File: src/rtl/qdr_mon_pkg.sv
// qdr_mon_pkg: shared types and defaults for the QDRII+ calibration monitor.
//   mon_state_e   : 3-bit FSM state, encodings fixed for the debug port
//   DEF_*         : default timeout / pulse / retry constants
//   cnt_width()   : counter width able to hold 0..n-1 (minimum 1 bit)
package qdr_mon_pkg;

  typedef enum logic [2:0] {
    ST_WAIT_CAL  = 3'd0,
    ST_RETRY_RST = 3'd1,
    ST_RUN       = 3'd2,
    ST_FAIL      = 3'd3
  } mon_state_e;

  localparam int unsigned DEF_CAL_TIMEOUT_CYCLES = 2 ** 24;
  localparam int unsigned DEF_RST_PULSE_CYCLES   = 64;
  localparam int unsigned DEF_MAX_RETRY          = 3;

  function automatic int unsigned cnt_width(input int unsigned n);
    return (n > 1) ? $clog2(n) : 1;
  endfunction

endpackage

File: src/rtl/sync_2ff.sv
// sync_2ff: two-flop synchronizer for signals asynchronous to clk.
//   clk, rst : destination clock, asynchronous active-high reset
//   d        : asynchronous input, WIDTH bits (each bit synchronized independently)
//   q        : synchronized output, two clk cycles of latency
module sync_2ff #(
  parameter int unsigned WIDTH = 1
) (
  input  logic             clk,
  input  logic             rst,
  input  logic [WIDTH-1:0] d,
  output logic [WIDTH-1:0] q
);

  logic [WIDTH-1:0] meta_q, meta_d;
  logic [WIDTH-1:0] sync_q, sync_d;

  always_comb begin
    meta_d = d;
    sync_d = meta_q;
  end

  always_ff @(posedge clk or posedge rst) begin
    if (rst) begin
      meta_q <= '0;
      sync_q <= '0;
    end else begin
      meta_q <= meta_d;
      sync_q <= sync_d;
    end
  end

  assign q = sync_q;

endmodule

File: src/rtl/qdr_cal_monitor.sv
// qdr_cal_monitor: calibration and data-integrity supervisor for the QDRII+ top.
// Times out a stalled calibration and requests a MIG reset retry, counts
// compare-error events while running, drives status LEDs and sticky flags.
//   sys_clk, sys_rst : clock, asynchronous active-high reset
//   cal_done         : MIG calibration complete (asynchronous)
//   compare_error    : traffic-generator mismatch (asynchronous)
//   mig_rst_req      : reset request to the upstream QDR top
//   led_ok, led_err  : health / error LEDs
//   err_count        : saturating count of compare-error rising edges in RUN
//   retry_cnt        : retries performed so far
//   state            : encoded FSM state (debug)
//   cal_lost         : sticky, set when calibration drops while in RUN
// Build option: QDR_CAL_MON_RETRY_EN enables the retry path; without it a
// calibration timeout goes straight to FAIL and mig_rst_req/retry_cnt stay 0.
module qdr_cal_monitor
  import qdr_mon_pkg::*;
#(
  parameter int unsigned CAL_TIMEOUT_CYCLES = DEF_CAL_TIMEOUT_CYCLES,
  parameter int unsigned RST_PULSE_CYCLES   = DEF_RST_PULSE_CYCLES,
  parameter int unsigned MAX_RETRY          = DEF_MAX_RETRY,
  parameter int unsigned ERR_CNT_WIDTH      = 16,
  parameter int unsigned BLINK_DIV_BITS     = 23
) (
  input  logic                     sys_clk,
  input  logic                     sys_rst,
  input  logic                     cal_done,
  input  logic                     compare_error,
  output logic                     mig_rst_req,
  output logic                     led_ok,
  output logic                     led_err,
  output logic [ERR_CNT_WIDTH-1:0] err_count,
  output logic [3:0]               retry_cnt,
  output logic [2:0]               state,
  output logic                     cal_lost
);

  localparam int unsigned       TMR_W       = cnt_width(CAL_TIMEOUT_CYCLES);
  localparam int unsigned       PLS_W       = cnt_width(RST_PULSE_CYCLES);
  localparam logic [TMR_W-1:0]  TMR_LAST    = TMR_W'(CAL_TIMEOUT_CYCLES - 1);
  localparam logic [PLS_W-1:0]  PLS_LAST    = PLS_W'(RST_PULSE_CYCLES - 1);
  localparam logic [3:0]        RETRY_LIMIT = 4'(MAX_RETRY);

  logic cal_s, err_s;

  mon_state_e                 state_q, state_d;
  logic [TMR_W-1:0]           timer_q, timer_d;
  logic [PLS_W-1:0]           pulse_q, pulse_d;
  logic [3:0]                 retry_q, retry_d;
  logic [ERR_CNT_WIDTH-1:0]   err_cnt_q, err_cnt_d;
  logic                       err_flag_q, err_flag_d;
  logic                       cal_lost_q, cal_lost_d;
  logic                       err_prev_q, err_prev_d;
  logic [BLINK_DIV_BITS-1:0]  div_q, div_d;
  logic                       mig_rst_q, mig_rst_d;
  logic                       led_ok_q, led_ok_d;
  logic                       led_err_q, led_err_d;
  logic                       err_rise, blink;

  sync_2ff #(.WIDTH(1)) u_sync_cal (
    .clk (sys_clk),
    .rst (sys_rst),
    .d   (cal_done),
    .q   (cal_s)
  );

  sync_2ff #(.WIDTH(1)) u_sync_err (
    .clk (sys_clk),
    .rst (sys_rst),
    .d   (compare_error),
    .q   (err_s)
  );

  always_comb begin
    state_d    = state_q;
    timer_d    = timer_q;
    pulse_d    = pulse_q;
    retry_d    = retry_q;
    err_cnt_d  = err_cnt_q;
    err_flag_d = err_flag_q;
    cal_lost_d = cal_lost_q;
    err_prev_d = err_s;
    div_d      = div_q + 1'b1;
    err_rise   = err_s & ~err_prev_q;

    case (state_q)
      ST_WAIT_CAL: begin
        timer_d = timer_q + 1'b1;
        if (cal_s) begin
          state_d = ST_RUN;
          timer_d = '0;
        end else if (timer_q == TMR_LAST) begin
          timer_d = '0;
`ifdef QDR_CAL_MON_RETRY_EN
          if (retry_q < RETRY_LIMIT) begin
            state_d = ST_RETRY_RST;
            pulse_d = '0;
          end else begin
            state_d = ST_FAIL;
          end
`else
          state_d = ST_FAIL;
`endif
        end
      end
      ST_RETRY_RST: begin
        pulse_d = pulse_q + 1'b1;
        if (pulse_q == PLS_LAST) begin
          state_d = ST_WAIT_CAL;
          retry_d = retry_q + 1'b1;
          timer_d = '0;
          pulse_d = '0;
        end
      end
      ST_RUN: begin
        // An error edge coinciding with loss of calibration is still counted.
        if (err_rise) begin
          err_flag_d = 1'b1;
          if (err_cnt_q != '1) err_cnt_d = err_cnt_q + 1'b1;
        end
        if (!cal_s) begin
          state_d    = ST_WAIT_CAL;
          timer_d    = '0;
          cal_lost_d = 1'b1;
        end
      end
      ST_FAIL: ;
      default: state_d = ST_WAIT_CAL;
    endcase

    // Outputs are registered from next-state values so they line up with state_q.
    blink     = div_d[BLINK_DIV_BITS-1];
    led_ok_d  = 1'b0;
    led_err_d = 1'b0;
    case (state_d)
      ST_RUN:                    led_ok_d = ~err_flag_d;
      ST_WAIT_CAL, ST_RETRY_RST: led_ok_d = blink;
      default: ;
    endcase
    if (err_flag_d)                led_err_d = 1'b1;
    else if (state_d == ST_FAIL)   led_err_d = blink;

`ifdef QDR_CAL_MON_RETRY_EN
    mig_rst_d = (state_d == ST_RETRY_RST);
`else
    mig_rst_d = 1'b0;
`endif
  end

  always_ff @(posedge sys_clk or posedge sys_rst) begin
    if (sys_rst) begin
      state_q    <= ST_WAIT_CAL;
      timer_q    <= '0;
      pulse_q    <= '0;
      retry_q    <= '0;
      err_cnt_q  <= '0;
      err_flag_q <= 1'b0;
      cal_lost_q <= 1'b0;
      err_prev_q <= 1'b0;
      div_q      <= '0;
      mig_rst_q  <= 1'b0;
      led_ok_q   <= 1'b0;
      led_err_q  <= 1'b0;
    end else begin
      state_q    <= state_d;
      timer_q    <= timer_d;
      pulse_q    <= pulse_d;
      retry_q    <= retry_d;
      err_cnt_q  <= err_cnt_d;
      err_flag_q <= err_flag_d;
      cal_lost_q <= cal_lost_d;
      err_prev_q <= err_prev_d;
      div_q      <= div_d;
      mig_rst_q  <= mig_rst_d;
      led_ok_q   <= led_ok_d;
      led_err_q  <= led_err_d;
    end
  end

  assign mig_rst_req = mig_rst_q;
  assign led_ok      = led_ok_q;
  assign led_err     = led_err_q;
  assign err_count   = err_cnt_q;
  assign state       = state_q;
  assign cal_lost    = cal_lost_q;
`ifdef QDR_CAL_MON_RETRY_EN
  assign retry_cnt   = retry_q;
`else
  assign retry_cnt   = 4'd0;
`endif

endmodule

File: config.mk
export PLATFORM = asap7
export DESIGN_NAME = qdr_cal_monitor
export DESIGN_NICKNAME = d
export VERILOG_FILES = /design/src/rtl/qdr_mon_pkg.sv /design/src/rtl/sync_2ff.sv /design/src/rtl/qdr_cal_monitor.sv
export SDC_FILE = /design/constraint.sdc
export NUM_CORES = 1
export LEC_CHECK = 0
export BUFFER_PORTS_ARGS = -buffer_cell BUFx4_ASAP7_75t_R
export CAP_MARGIN = 0
export CORE_MARGIN = 3
export CORE_UTILIZATION = 55
export CORNER = WC
export DETAILED_ROUTE_END_ITERATION = 12
export GPL_TIMING_DRIVEN = 1
export PLACE_DENSITY = 0.76
export SLEW_MARGIN = 10
export SYNTH_ARGS = -nofsm -noshare
export SYNTH_HDL_FRONTEND = slang
export SYNTH_SLANG_ARGS = --single-unit
File: constraint.sdc
# times in ps, capacitances in fF
create_clock -name sys_clk -period 850 [get_ports sys_clk]
set_clock_uncertainty 10 [all_clocks]
set_input_delay 127.5 -clock sys_clk [delete_from_list [all_inputs] [get_ports sys_clk]]
set_output_delay 127.5 -clock sys_clk [all_outputs]
set_load 5 [all_outputs]
=== Yosys cells after proc, flatten, opt, wreduce, memory -nomap -nowiden ===
Cells that the tools add are included.

* Register bits after elaboration: 81
* Latch bits: 0
* RAM bits: 0
* Memory bits (read-only): 0
* Bits of input ports: 4
* Output and inout bits: 27
* Word-level logic and storage cells: 56
* Memories: 0

* Add/subtract/negate cells: 4
* $mul: 0
* Divide/modulo/power cells: 0
* $lt $le $gt $ge: 0
* Equal/unequal tests: 11
* Shifts and indexed selects: 0
* Multiplexer cells: 16
* Bitwise logic cells: 4
* Reduce and logical (&&, ||, !) cells: 7

{| class="wikitable"
|+ Operators by type and width
! cell !! count
|-
| 24-bit 2-to-1 mux || 4
|-
| 24-bit case mux with 3 select lines || 1
|-
| 24-bit by 1-bit adder with 24-bit output, second input constant || 1
|-
| 24-bit == test, second input constant || 1
|-
| 23-bit by 1-bit adder with 23-bit output, second input constant || 1
|-
| 16-bit by 1-bit adder with 16-bit output, second input constant || 1
|-
| 16-bit inequality test, second input constant || 1
|-
| 3-bit by 2-bit == test with 1-bit output, second input constant || 4
|-
| 3-bit 2-to-1 mux || 4
|-
| 3-bit case mux with 4 select lines || 1
|-
| 6-bit by 1-bit adder with 6-bit output, second input constant || 1
|-
| 3-bit by 1-bit == test with 1-bit output, second input constant || 2
|-
| 6-bit == test, second input constant || 1
|-
| 3-bit zero test || 2
|-
| 6-bit 2-to-1 mux || 1
|-
| 3-bit AND reduction || 2
|-
| 1-bit 2-to-1 mux || 4
|-
| 2-bit inequality test, second input constant || 2
|-
| 1-bit NOT || 3
|-
| 3-bit nonzero test || 1
|-
| 1-bit case mux with 2 select lines || 1
|-
| 2-bit AND reduction || 1
|-
| 2-bit OR reduction || 1
|-
| 1-bit bitwise AND || 1
|}

=== Longest topological paths before layout ===
Gate-level depths: netlist (run 1).

* Depth after elaboration: 7
* Mapped depth: 8
* Depth with buffers taken out: 5

=== By module ===
Synthesis (run 1) repeated with hierarchy kept, for this count alone.

* Cells, all modules: 345
* Area total of the unflattened synthesis: 57.022 µm²

{| class="wikitable"
|+ By module, submodules not included
! module !! times used !! cells each !! area each (µm²) !! sequential area each (µm²)
|-
| qdr_cal_monitor || 1 || 333 || 54.981 || 28.810
|-
| sync_2ff || 2 || 6 || 1.021 || 0.758
|}

=== Least setup slack after synthesis (run 1) ===
OpenSTA, ideal clock, no wires.

* Path kind: register to register
* From: register div_q[0]
* To: register div_q[13]
* Setup time: 34.2 ps
* Arrival: 480.1 ps
* Required time: 805.8 ps
* Slack: 325.7 ps
* Cell stages (with the launch flop): 7
* Path buffers: 1
* Clock period less this slack: 524.3 ps
* Cells stage by stage: DFFASRHQNx1 > OR5x1 > OR5x1 > BUFx2 > OR4x1 > OR2x2 > XOR2x2

* Cells in the longest elaborated chain, start to end: 1

{| class="wikitable"
|+ RTL lines
! item !! line !! RTL
|-
| start: declaration || qdr_cal_monitor.sv:53 || <nowiki>logic [BLINK_DIV_BITS-1:0] div_q, div_d;</nowiki>
|-
| start signal: assignment || qdr_cal_monitor.sv:172 || <nowiki>div_q <= div_d;</nowiki>
|-
| 23-bit by 1-bit adder with 23-bit output || qdr_cal_monitor.sv:82 || <nowiki>div_d = div_q + 1'b1;</nowiki>
|-
| net div_d[13] || qdr_cal_monitor.sv:53 ||
|}

The timed path passes the listed nets, and every way through them passes these cells.
A chain may end at the register's enable or synchronous reset.

=== Worst setup path in the final report (run 1) ===
* From: register timer_q[6]
* To: register timer_q[9]

* Cells in the longest elaborated chain, start to end: 4
* Elaborated cells between the ends (all ways): 5
* Those cells by class: add/sub: 1; eq/ne: 1; mux: 3

{| class="wikitable"
|+ RTL lines
! item !! line !! RTL
|-
| start: declaration || qdr_cal_monitor.sv:46 || <nowiki>logic [TMR_W-1:0] timer_q, timer_d;</nowiki>
|-
| start signal: assignment || qdr_cal_monitor.sv:165 || <nowiki>timer_q <= timer_d;</nowiki>
|-
| 24-bit by 1-bit adder with 24-bit output / 24-bit == test (equally long branches) || qdr_cal_monitor.sv:87, qdr_cal_monitor.sv:91 ||
|-
| 24-bit 2-to-1 mux * || qdr_cal_monitor.sv:91 || <nowiki>end else if (timer_q == TMR_LAST) begin</nowiki>
|-
| 24-bit 2-to-1 mux * || qdr_cal_monitor.sv:88 || <nowiki>if (cal_s) begin</nowiki>
|-
| 24-bit case mux with 3 select lines * || qdr_cal_monitor.sv:85 || <nowiki>case (state_q)</nowiki>
|}

Mark *: on every way between the ends. The rest lies on a longest branch, timed or not.

==> metrics, run 1 <==
synthesis-to-layout area growth=15.00%; DRT iter0 DRCs=between 60 and 70; core area=about 100 sq um; fmax=1676 MHz; Slew headroom=between 20 and 25%; post-CTS setup buffer count=0; CTS resizes=0; reg2reg end=timer_q[9]; Root Buffer=BUFx2; post-DR vias/cell=~6.5; Syn Inst Count=between 300 and 400; synthesis warning total=1; synth top area cells=DFFASRHQNx1 (55%), XOR2x2 (8.1%), OAI21x1 (6.1%), OR3x1 (4.1%), OR4x1 (3.7%); Leak Pwr=roughly 0.64 uW; Inserted Diodes=0; synthesized area=55.20 sq um; CTS tree=done; RSZ-0062 raised after global routing=no; share of post-route cells with drive strength above 1=about 29%; vias in the first global route=2960; Final Hold Viols=0; drt total wl=roughly 860 microns; global-route wire length before repair=roughly 1400 microns; Initial Utilization=56.85%; clk slew on worst S/H paths=~58 ps; PD cells=around 2100 nW/um^2; GRT Total Usage=4.123%; hold path depth=1; crit path DAT=~680 ps; R2R cell count=5; post-synth top area share=a little over half; sequential fraction of the synthesis area=54.94%; Tightest Pin Transition=roughly 250 ps; crit start category=register; setup TNS=0 ps; Final ANT Viol Nets=0; status=finished clean; CP Capture Type=register; GPL Wtd Cong=0.5125; DRC viols=0; CTS buffer count=9; post-synth top area cell=DFFASRHQNx1; Worst Setup EP=timer_q[9]; chip height=between 15 and 20 microns; DRT Pass-1 Iters=3; GRT overflow=0; Hold Buf Count CTS=0; critical path peak fanout=24; die area=~260 sq um; worst skew pair latency=just under 100 ps; Die X=around 16 microns; clk buf depth=2; final period utilization=70.19%; CTS HTree Levels=3; CP startpoint=timer_q[6]; row count=36; max cap viols=0; Yosys reg bits=80; final slew viol count=0; final core utilization=between 60% and 70%; CP required=between 900 and 1000 ps; fillers=just over 500; Max IR drop VDD=between 0.0015 and 0.002 V; Final setup viols=0; I/O Pins=31; wire per inst=approximately 1.7 microns; via count=3252; Min-Delay Path Class=in2reg; final net count=433; CTS Sinks=80; min Tclk post-route=596.6 ps; DP HPWL=~640 microns; average size of a mapped cell=0.1683 sq um; Setup CP Type=reg2reg; Reg2Reg Setup Slack=between 200 and 300 ps; Port Buffers=24; r2r startpoint=timer_q[6]; Cell variety after synth=24; largest net degree at the start of global routing=54
-- worst max-delay path: stages, from the launching register on --
cell	delay, ps
DFFASRHQNx1	123
OR5x1	89
OR4x1	83
OR5x1	70
AO21x1	104
OA211x2	106
-- where the power goes --
part           leakage, uW  switching [uW]  internal (uW)
Sequential           0.159            4.11           57.6
Clock               0.0224            27.8           20.0
Combinational        0.462            14.7           9.58
-- cell families (layout without fill, tap and decap cells) --
family | after synthesis | after routing | synth area share [%]
compound gates | 40 | 40 | 8.373
xor+xnor | 39 | 39 | 11.33
buf+inv | 48 | 68 | 4.913
flops | 80 | 80 | 54.94
other cells | 2 | 86 | 0.1585
simple gates | 119 | 119 | 20.29
-- registers in the layout, summed over array words and instances (netlist names) --
| name | cells |
|---|---|
| u_sync_err.q | 1 |
| cal_lost | 1 |
| err_prev_q | 1 |
| pulse_q | 6 |
| timer_q | 24 |
| u_sync_cal.q | 1 |
| state | 2 |
| err_count | 16 |
| div_q | 23 |
| u_sync_cal.meta_q | 1 |
| u_sync_err.meta_q | 1 |
| led_err | 1 |
| led_ok | 1 |
| err_flag_q | 1 |
-- per-layer routing --
metal  vias to the layer above  wire [microns]  part of all wire, %  global-route usage [%]
M1                        1220               -                    -                       -
M2                        1855             332                   39                   9.547
M3                         152             437                   51                   7.965
M4                          25              66                  7.7                   1.560
M5                           0              19                  2.2                  0.9596
M6                           0               0                    0                       0
M7                           -               0                    0                       0
-- how the worst min path moves through the flow --
stage,from,end
2_1_floorplan,u_sync_cal.meta_q,u_sync_cal.q
3_3_place_gp,u_sync_cal.meta_q,u_sync_cal.q
3_5_place_dp,u_sync_err.meta_q,u_sync_err.q
4_1_cts,compare_error,u_sync_err.meta_q
5_1_grt,compare_error,u_sync_err.meta_q
6_report,cal_done,u_sync_cal.meta_q
-- cell usage in the layout (no fill, tap or decap), types with 3 or more instances in the layout --
master / count
XOR2x2: 28
AND3x1: 12
OR4x1: 20
DFFASRHQNx1: 80
XNOR2x2: 11
OR3x1: 26
OR2x2: 16
INVx1: 27
TIELOx1: 6
INVx3: 3
BUFx4: 24
AND2x2: 23
BUFx2: 10
OAI21x1: 29
NAND2x1: 6
OR5x1: 14
AO21x1: 4
OA211x2: 3
TIEHIx1: 80
-- area by class of cell --
type | instances | area, sq um | area share, %
flip-flops and latches | 80 | 30.33 | 47.77
multi-input cells | 198 | 22.07 | 34.77
tie cells | 86 | 3.762 | 5.926
repair buffers | 25 | 2.522 | 3.973
well taps | 72 | 2.100 | 3.307
inverters | 29 | 1.312 | 2.067
clock buffers | 12 | 1.239 | 1.952
clock inverters | 2 | 0.1458 | 0.2297
-- metrics by stage --
| step | hold slack [ps] | instances | setup WS (ps) | power [uW] | instance area [sq um] |
|---|---|---|---|---|---|
| floorplan | 57.23 | 412 | 325.7 | 82.26 | 58.87 |
| global placement | 58.13 | 490 | 259.0 | 88.32 | 62.10 |
| detailed placement | 59.07 | 490 | 258.6 | 88.68 | 62.10 |
| CTS | 18.16 | 504 | 253.0 | 135.4 | 63.48 |
| global route | 8.564 | 504 | 234.1 | 140.0 | 63.48 |
| finish | 22.03 | 504 | 253.4 | 134.3 | 63.48 |
-- cell usage after synthesis --
master	number
INVx1	28
OR4x1	20
XOR2x2	28
OR2x2	16
AO21x1	4
OR5x1	14
TIELOx1	1
AND4x1	1
OA211x2	3
BUFx2	16
XNOR2x2	11
TIEHIx1	1
OA31x2	1
OA21x2	2
AO32x1	1
OAI21x1	29
INVx2	1
AND2x2	23
DFFASRHQNx1	80
AND3x1	12
NAND2x1	6
BUFx3	3
NOR3x1	1
OR3x1	26
(Power assumes the default switching activity.)
==> inputs of run 2 (changes only) <==
- CORE_UTILIZATION: 55 -> 54
- PLACE_DENSITY: 0.76 -> 0.77
- clock period: 850 -> 500 ps (I/O delays scaled with it)
==> run 2 against run 1 <==
  * Cell area up 5.1%
  * Sequential cell count unchanged
  * Core utilization up 3.0 points
  * Die area up 1.2%
  * Largest cell class unchanged
  * Hold slack worse by 13 ps
  * Global-route usage up 0.23 points
  * Critical path depth unchanged
  * Critical endpoint is now err_count[0]
  * First-iteration DRC count up 15%
  * Clock power up 71%
  * Critical path type unchanged
  * Total power up 74%
  * Sequential share of layout area down 2.3 points
==> metrics, run 2 (same netlist as run 1, synthesis figures left out) <==
status=finished clean (unchanged); crit start category=register (unchanged); core area=97.63 sq um (was 97.10 sq um); Slew headroom=41.68% (was 23.09%); chip height=16.11 microns (was 16.02 microns); CTS HTree Levels=3 (unchanged); Inserted Diodes=0 (unchanged); Final Hold Viols=0 (unchanged); max cap viols=0 (unchanged); critical path peak fanout=11 (was 24); GRT Total Usage=4.350% (was 4.123%); placed inst area=65.03 sq um (was 62.10 sq um); largest net degree at the start of global routing=44 (was 54); drt total wl=925 microns (was 856 microns); die area=259.5 sq um (was 256.6 sq um); Initial Utilization=56.54% (was 56.85%); PD cells=3499 nW/um^2 (was 2116 nW/um^2); final slew viol count=0 (unchanged); Min-Delay Path Class=in2async (was in2reg); CP required=558 ps (was 929 ps); global-route wire length before repair=1535 microns (was 1443 microns); min Tclk post-route=486.9 ps (was 596.6 ps); max FFs per register=24 (unchanged); via count=3541 (was 3252); GRT overflow=0 (unchanged); Reg2Reg Setup Slack=13 ps (was 253 ps); final period utilization=97.38% (was 70.19%); CP Capture Type=register (unchanged); wire per inst=1.691 microns (was 1.698 microns); Max IR drop VDD=0.002407 V (was 0.001598 V); post-DR vias/cell=6.473 (was 6.452); most frequent cells in the layout=DFFASRHQNx1 (80), TIEHIx1 (80), BUFx2 (51) (was DFFASRHQNx1 (80), TIEHIx1 (80), OAI21x1 (29)); largest reg by FF count=timer_q (unchanged); wl on M2=349 microns (was 332 microns); final net count=476 (was 433); Leak Pwr=0.7072 uW (was 0.6436 uW); DRC viols=0 (unchanged); fmax=2054 MHz (was 1676 MHz); Die X=16.11 microns (was 16.02 microns); Finished Cell Area=66.73 sq um (was 63.48 sq um); clk buf depth=2 (unchanged); CTS buffer count=9 (unchanged); crit path DAT=545 ps (was 675 ps); Setup CP Type=reg2reg (unchanged); DP HPWL=706.7 microns (was 640.9 microns); Top Layer Used=M5 (unchanged); Port Buffers=24 (unchanged); routed wl M4=69 microns (was 66 microns); DRT iter0 DRCs=76 (was 66); worst skew pair latency=97 ps (about the same); Final setup viols=0 (unchanged); DRT Pass-1 Iters=4 (was 3); synthesis-to-layout area growth=20.89% (was 15.00%); row count=36 (unchanged); CTS Sinks=80 (unchanged); Tightest Pin Transition=186.6 ps (was 246.1 ps); GPL Wtd Cong=0.5383 (was 0.5125); Final ANT Viol Nets=0 (unchanged); vias in the first global route=3295 (was 2960); CTS tree=done (unchanged); Root Buffer=BUFx2 (unchanged); worst-case hold slack=9.472 ps (was 22.03 ps); clk slew on worst S/H paths=59 ps (was 58 ps); RSZ-0062 raised after global routing=no (unchanged); I/O Pins=31 (unchanged); M3 Routed Length=484 microns (was 437 microns); share of post-route cells with drive strength above 1=35.79% (was 28.94%); fillers=484 (was 505)
[run 2: worst paths after layout]
kind                                    from                 to  depth (start not counted)
setup / recovery               err_count[10]       err_count[0]                          5
hold / removal                       sys_rst          div_q[20]                          2
setup reg to reg               err_count[10]       err_count[0]                          5
hold reg to reg            u_sync_cal.meta_q       u_sync_cal.q                          1
max in group asynchronous            sys_rst        timer_q[21]                          3
min in group sys_clk           compare_error  u_sync_err.meta_q                          3
[run 2: cell type report]
cell class | count | area, sq um | area share, %
tie cells | 86 | 3.762 | 5.637
inverters | 29 | 1.312 | 1.966
multi-input cells | 198 | 22.10 | 33.12
well taps | 72 | 2.100 | 3.146
repair buffers | 68 | 5.745 | 8.608
clock inverters | 2 | 0.1458 | 0.2185
clock buffers | 12 | 1.239 | 1.857
flip-flops and latches | 80 | 30.33 | 45.44
[run 2: repair_timing]
item | 4_1_cts | 5_1_grt
setup buffers | 0 | 0
hold buffers | 4 | 0
setup endpoints to repair | 0 | 3
resized for setup | 0 | 2
endpoints found under the hold margin | 2 | 0
[run 2: per-stage QoR]
stage / util [%] / setup TNS (ps) / power (uW) / worst slack, ps / std cells
final: 68.35 / 0 / 233.5 / 13.11 / 547
after global routing: 68.35 / 0 / 242.7 / 0.2327 / 547
after CTS: 68.32 / 0 / 234.3 / 7.685 / 547
after detailed placement: 66.61 / 0 / 154.9 / 15.76 / 529
after global placement: 66.61 / 0 / 153.9 / 23.02 / 529
after floorplan: - / -34.84 / 139.4 / -17.53 / 412
[run 2: worst max-delay path, cell delays in order, from the launching register on]
cell and delay (ps):
DFFASRHQNx1 117, OR5x1 82, OR4x1 73, OAI21x1 68
BUFx2 66, XNOR2x2 41
[run 2: power by group]
part	leakage (uW)	internal [uW]	switching (uW)	total (uW)
logic	0.526	19.8	29.4	49.8
registers	0.159	97.8	3.95	102
clock network	0.0224	33.9	47.8	81.7
total	0.707	152	81.2	233
[run 2: metal layers]
| metal | up-vias | global-route usage (%) |
|---|---|---|
| M5 | 0 | 1.163 |
| M3 | 178 | 8.941 |
| M6 | 0 | 0 |
| M1 | 1306 | - |
| M2 | 2032 | 9.696 |
| M7 | - | 0 |
| M4 | 25 | 1.265 |
==> inputs of run 3 (changes only) <==
- BUFFER_PORTS_ARGS: -buffer_cell BUFx4_ASAP7_75t_R -> -buffer_cell BUFx3_ASAP7_75t_R
- SKIP_CTS_REPAIR_TIMING: unset -> 1
- TNS_END_PERCENT: unset -> 1
==> run 3 against run 2 <==
  * Die area unchanged
  * Final cell count up 1.6%
  * Via count down 2.5%
  * Non-clock buffer count up 7
  * Combinational power down 1%
  * Total power down 1.0%
  * Critical path type unchanged
  * Largest power group unchanged
  * Clock power down 2%
  * Largest cell class unchanged
  * Core utilization up 0.19 points
  * Global-route usage down 0.083 points
  * Critical endpoint is now timer_q[22]
==> metrics, run 3 (same netlist as run 1, synthesis figures left out) <==
Min-Delay Path Class=in2async (unchanged); post-DR vias/cell=6.209 (was 6.473); CTS buffer count=9 (unchanged); Initial Utilization=56.54% (unchanged); GRT overflow=0 (unchanged); vias in the first global route=3217 (was 3295); Final ANT Viol Nets=0 (unchanged); setup TNS=0 ps (unchanged); Final setup viols=0 (unchanged); CP required=558 ps (about the same); min Tclk post-route=489.2 ps (was 486.9 ps); drt total wl=902 microns (was 925 microns); Final Hold Viols=0 (unchanged); I/O Pins=31 (unchanged); PD cells=3454 nW/um^2 (was 3499 nW/um^2); Sw Ratio=35.86% (was 34.77%); Port Buffers=24 (unchanged); worst-case hold slack=24.13 ps (was 9.472 ps); cell-internal power=147.5 uW (was 151.6 uW); crit-path cells=OR5x1, OR4x1, BUFx2, OR5x1, XOR2x2, AND2x2 (was OR5x1, OR4x1, OAI21x1, BUFx2, XNOR2x2); global-route wire length before repair=1494 microns (was 1535 microns); wire per inst=1.622 microns (was 1.691 microns); Inserted Diodes=0 (unchanged); DRC viols=0 (unchanged); chip height=16.11 microns (unchanged); cell mode on critical path=OR5x1; Leak Pwr=0.7006 uW (was 0.7072 uW); Crit path buffers/inverters=1 (unchanged); synthesis-to-layout area growth=21.24% (was 20.89%); final period utilization=97.85% (was 97.38%); CTS HTree Levels=3 (unchanged); switching power=82.89 uW (was 81.17 uW); r2r startpoint=timer_q[9] (was err_count[10]); clk buf depth=2 (unchanged); Flop pwr share=44.0% (was 43.7%); worst skew pair latency=99 ps (was 97 ps); DP HPWL=701.1 microns (was 706.7 microns); Clock power frac=34.8% (was 35.0%); Comb power frac=21.3% (about the same); RSZ-0062 raised after global routing=yes (was no); DRT Pass-1 Iters=2 (was 4); delay-heaviest family, CP=simple AND/OR/NAND/NOR gates (unchanged); most frequent cells in the layout=DFFASRHQNx1 (80), TIEHIx1 (80), BUFx2 (60) (was DFFASRHQNx1 (80), TIEHIx1 (80), BUFx2 (51)); reg2reg end=timer_q[22] (was err_count[0]); fillers=487 (was 484); via count=3452 (was 3541); final slew viol count=0 (unchanged); share of post-route cells with drive strength above 1=36.98% (was 35.79%); Slew headroom=33.71% (was 41.68%); DRT iter0 DRCs=65 (was 76); max FFs per register=24 (unchanged); largest reg by FF count=timer_q (unchanged); die area=259.5 sq um (unchanged); Max IR drop VDD=0.002394 V (was 0.002407 V); Root Buffer=BUFx2 (unchanged); GPL Wtd Cong=0.5349 (was 0.5383); Critical Path Max Stage Delay=102 ps (was 117 ps); Slowest cell on crit path=DFFASRHQNx1 (unchanged); CTS Sinks=80 (unchanged); clk slew on worst S/H paths=56 ps (was 59 ps); Setup CP Type=reg2reg (unchanged); Reg2Reg Setup Slack=11 ps (was 13 ps); crit start category=register (unchanged); critical path peak fanout=5 (was 11); row count=36 (unchanged); largest net degree at the start of global routing=45 (was 44); fmax=2044 MHz (was 2054 MHz); R2R cell count=6 (was 5); GRT Total Usage=4.267% (was 4.350%); Tightest Pin Transition=212.1 ps (was 186.6 ps); final net count=483 (was 476); Final Non-Filler Cells=556 (was 547); CP Capture Type=register (unchanged); dpl cells=533 (was 529); max cap viols=0 (unchanged); core area=97.63 sq um (unchanged); CTS tree=done (unchanged); crit path DAT=548 ps (was 545 ps); Die X=16.11 microns (unchanged); status=finished clean (unchanged)
## run 3: per-stage QoR
step	cell area (sq um)	total power [uW]	setup WS (ps)	utilization (%)
CTS	66.38	231.6	7.638	68.00
detailed placement	64.95	153.5	14.99	66.53
finish	66.92	231.1	10.76	68.55
global placement	64.95	152.9	22.44	66.53
global route	66.92	240.8	-1.088	68.55
floorplan	58.89	139.4	-17.53	-
## run 3: how the worst max path moves through the flow
stage / startpoint / end / slack, ps / cells past startpoint
global placement: timer_q[10] / timer_q[4] / 22 / 6
global route: err_count[11] / err_count[2] / -1 / 5
finish: timer_q[9] / timer_q[22] / 11 / 6
CTS: timer_q[10] / timer_q[4] / 8 / 6
floorplan: div_q[0] / div_q[13] / -18 / 6
detailed placement: timer_q[10] / timer_q[4] / 15 / 6
## run 3: tightest hold or removal path: cells and delay by family
kind                   cells  cell delay (ps)
buffers and inverters      3              115
## run 3: cell type report
type	count	area, sq um	share of cell area (%)
flip-flops and latches	80	30.33	45.32
multi-input cells	198	22.10	33.03
repair buffers	75	5.890	8.802
tie cells	86	3.762	5.621
well taps	72	2.100	3.137
inverters	29	1.312	1.961
clock buffers	12	1.108	1.656
clock inverters	4	0.3208	0.4793
## run 3: layer usage
metal	up-vias	wire length (microns)	GRT usage, %
M5	0	25	1.148
M3	164	473	8.874
M4	29	67	1.265
M6	0	0	0
M2	1937	336	9.355
M1	1322	-	-
M7	-	0	0
## run 3: power groups by stage
| stage | logic, uW | clock network, uW | registers [uW] |
|---|---|---|---|
| after floorplan | 32.3 | 0 | 107 |
| after global placement | 48.1 | 0 | 105 |
| after detailed placement | 48.7 | 0 | 105 |
| after CTS | 48.7 | 81.3 | 102 |
| after global routing | 52.5 | 86.2 | 102 |
| final | 49.1 | 80.3 | 102 |
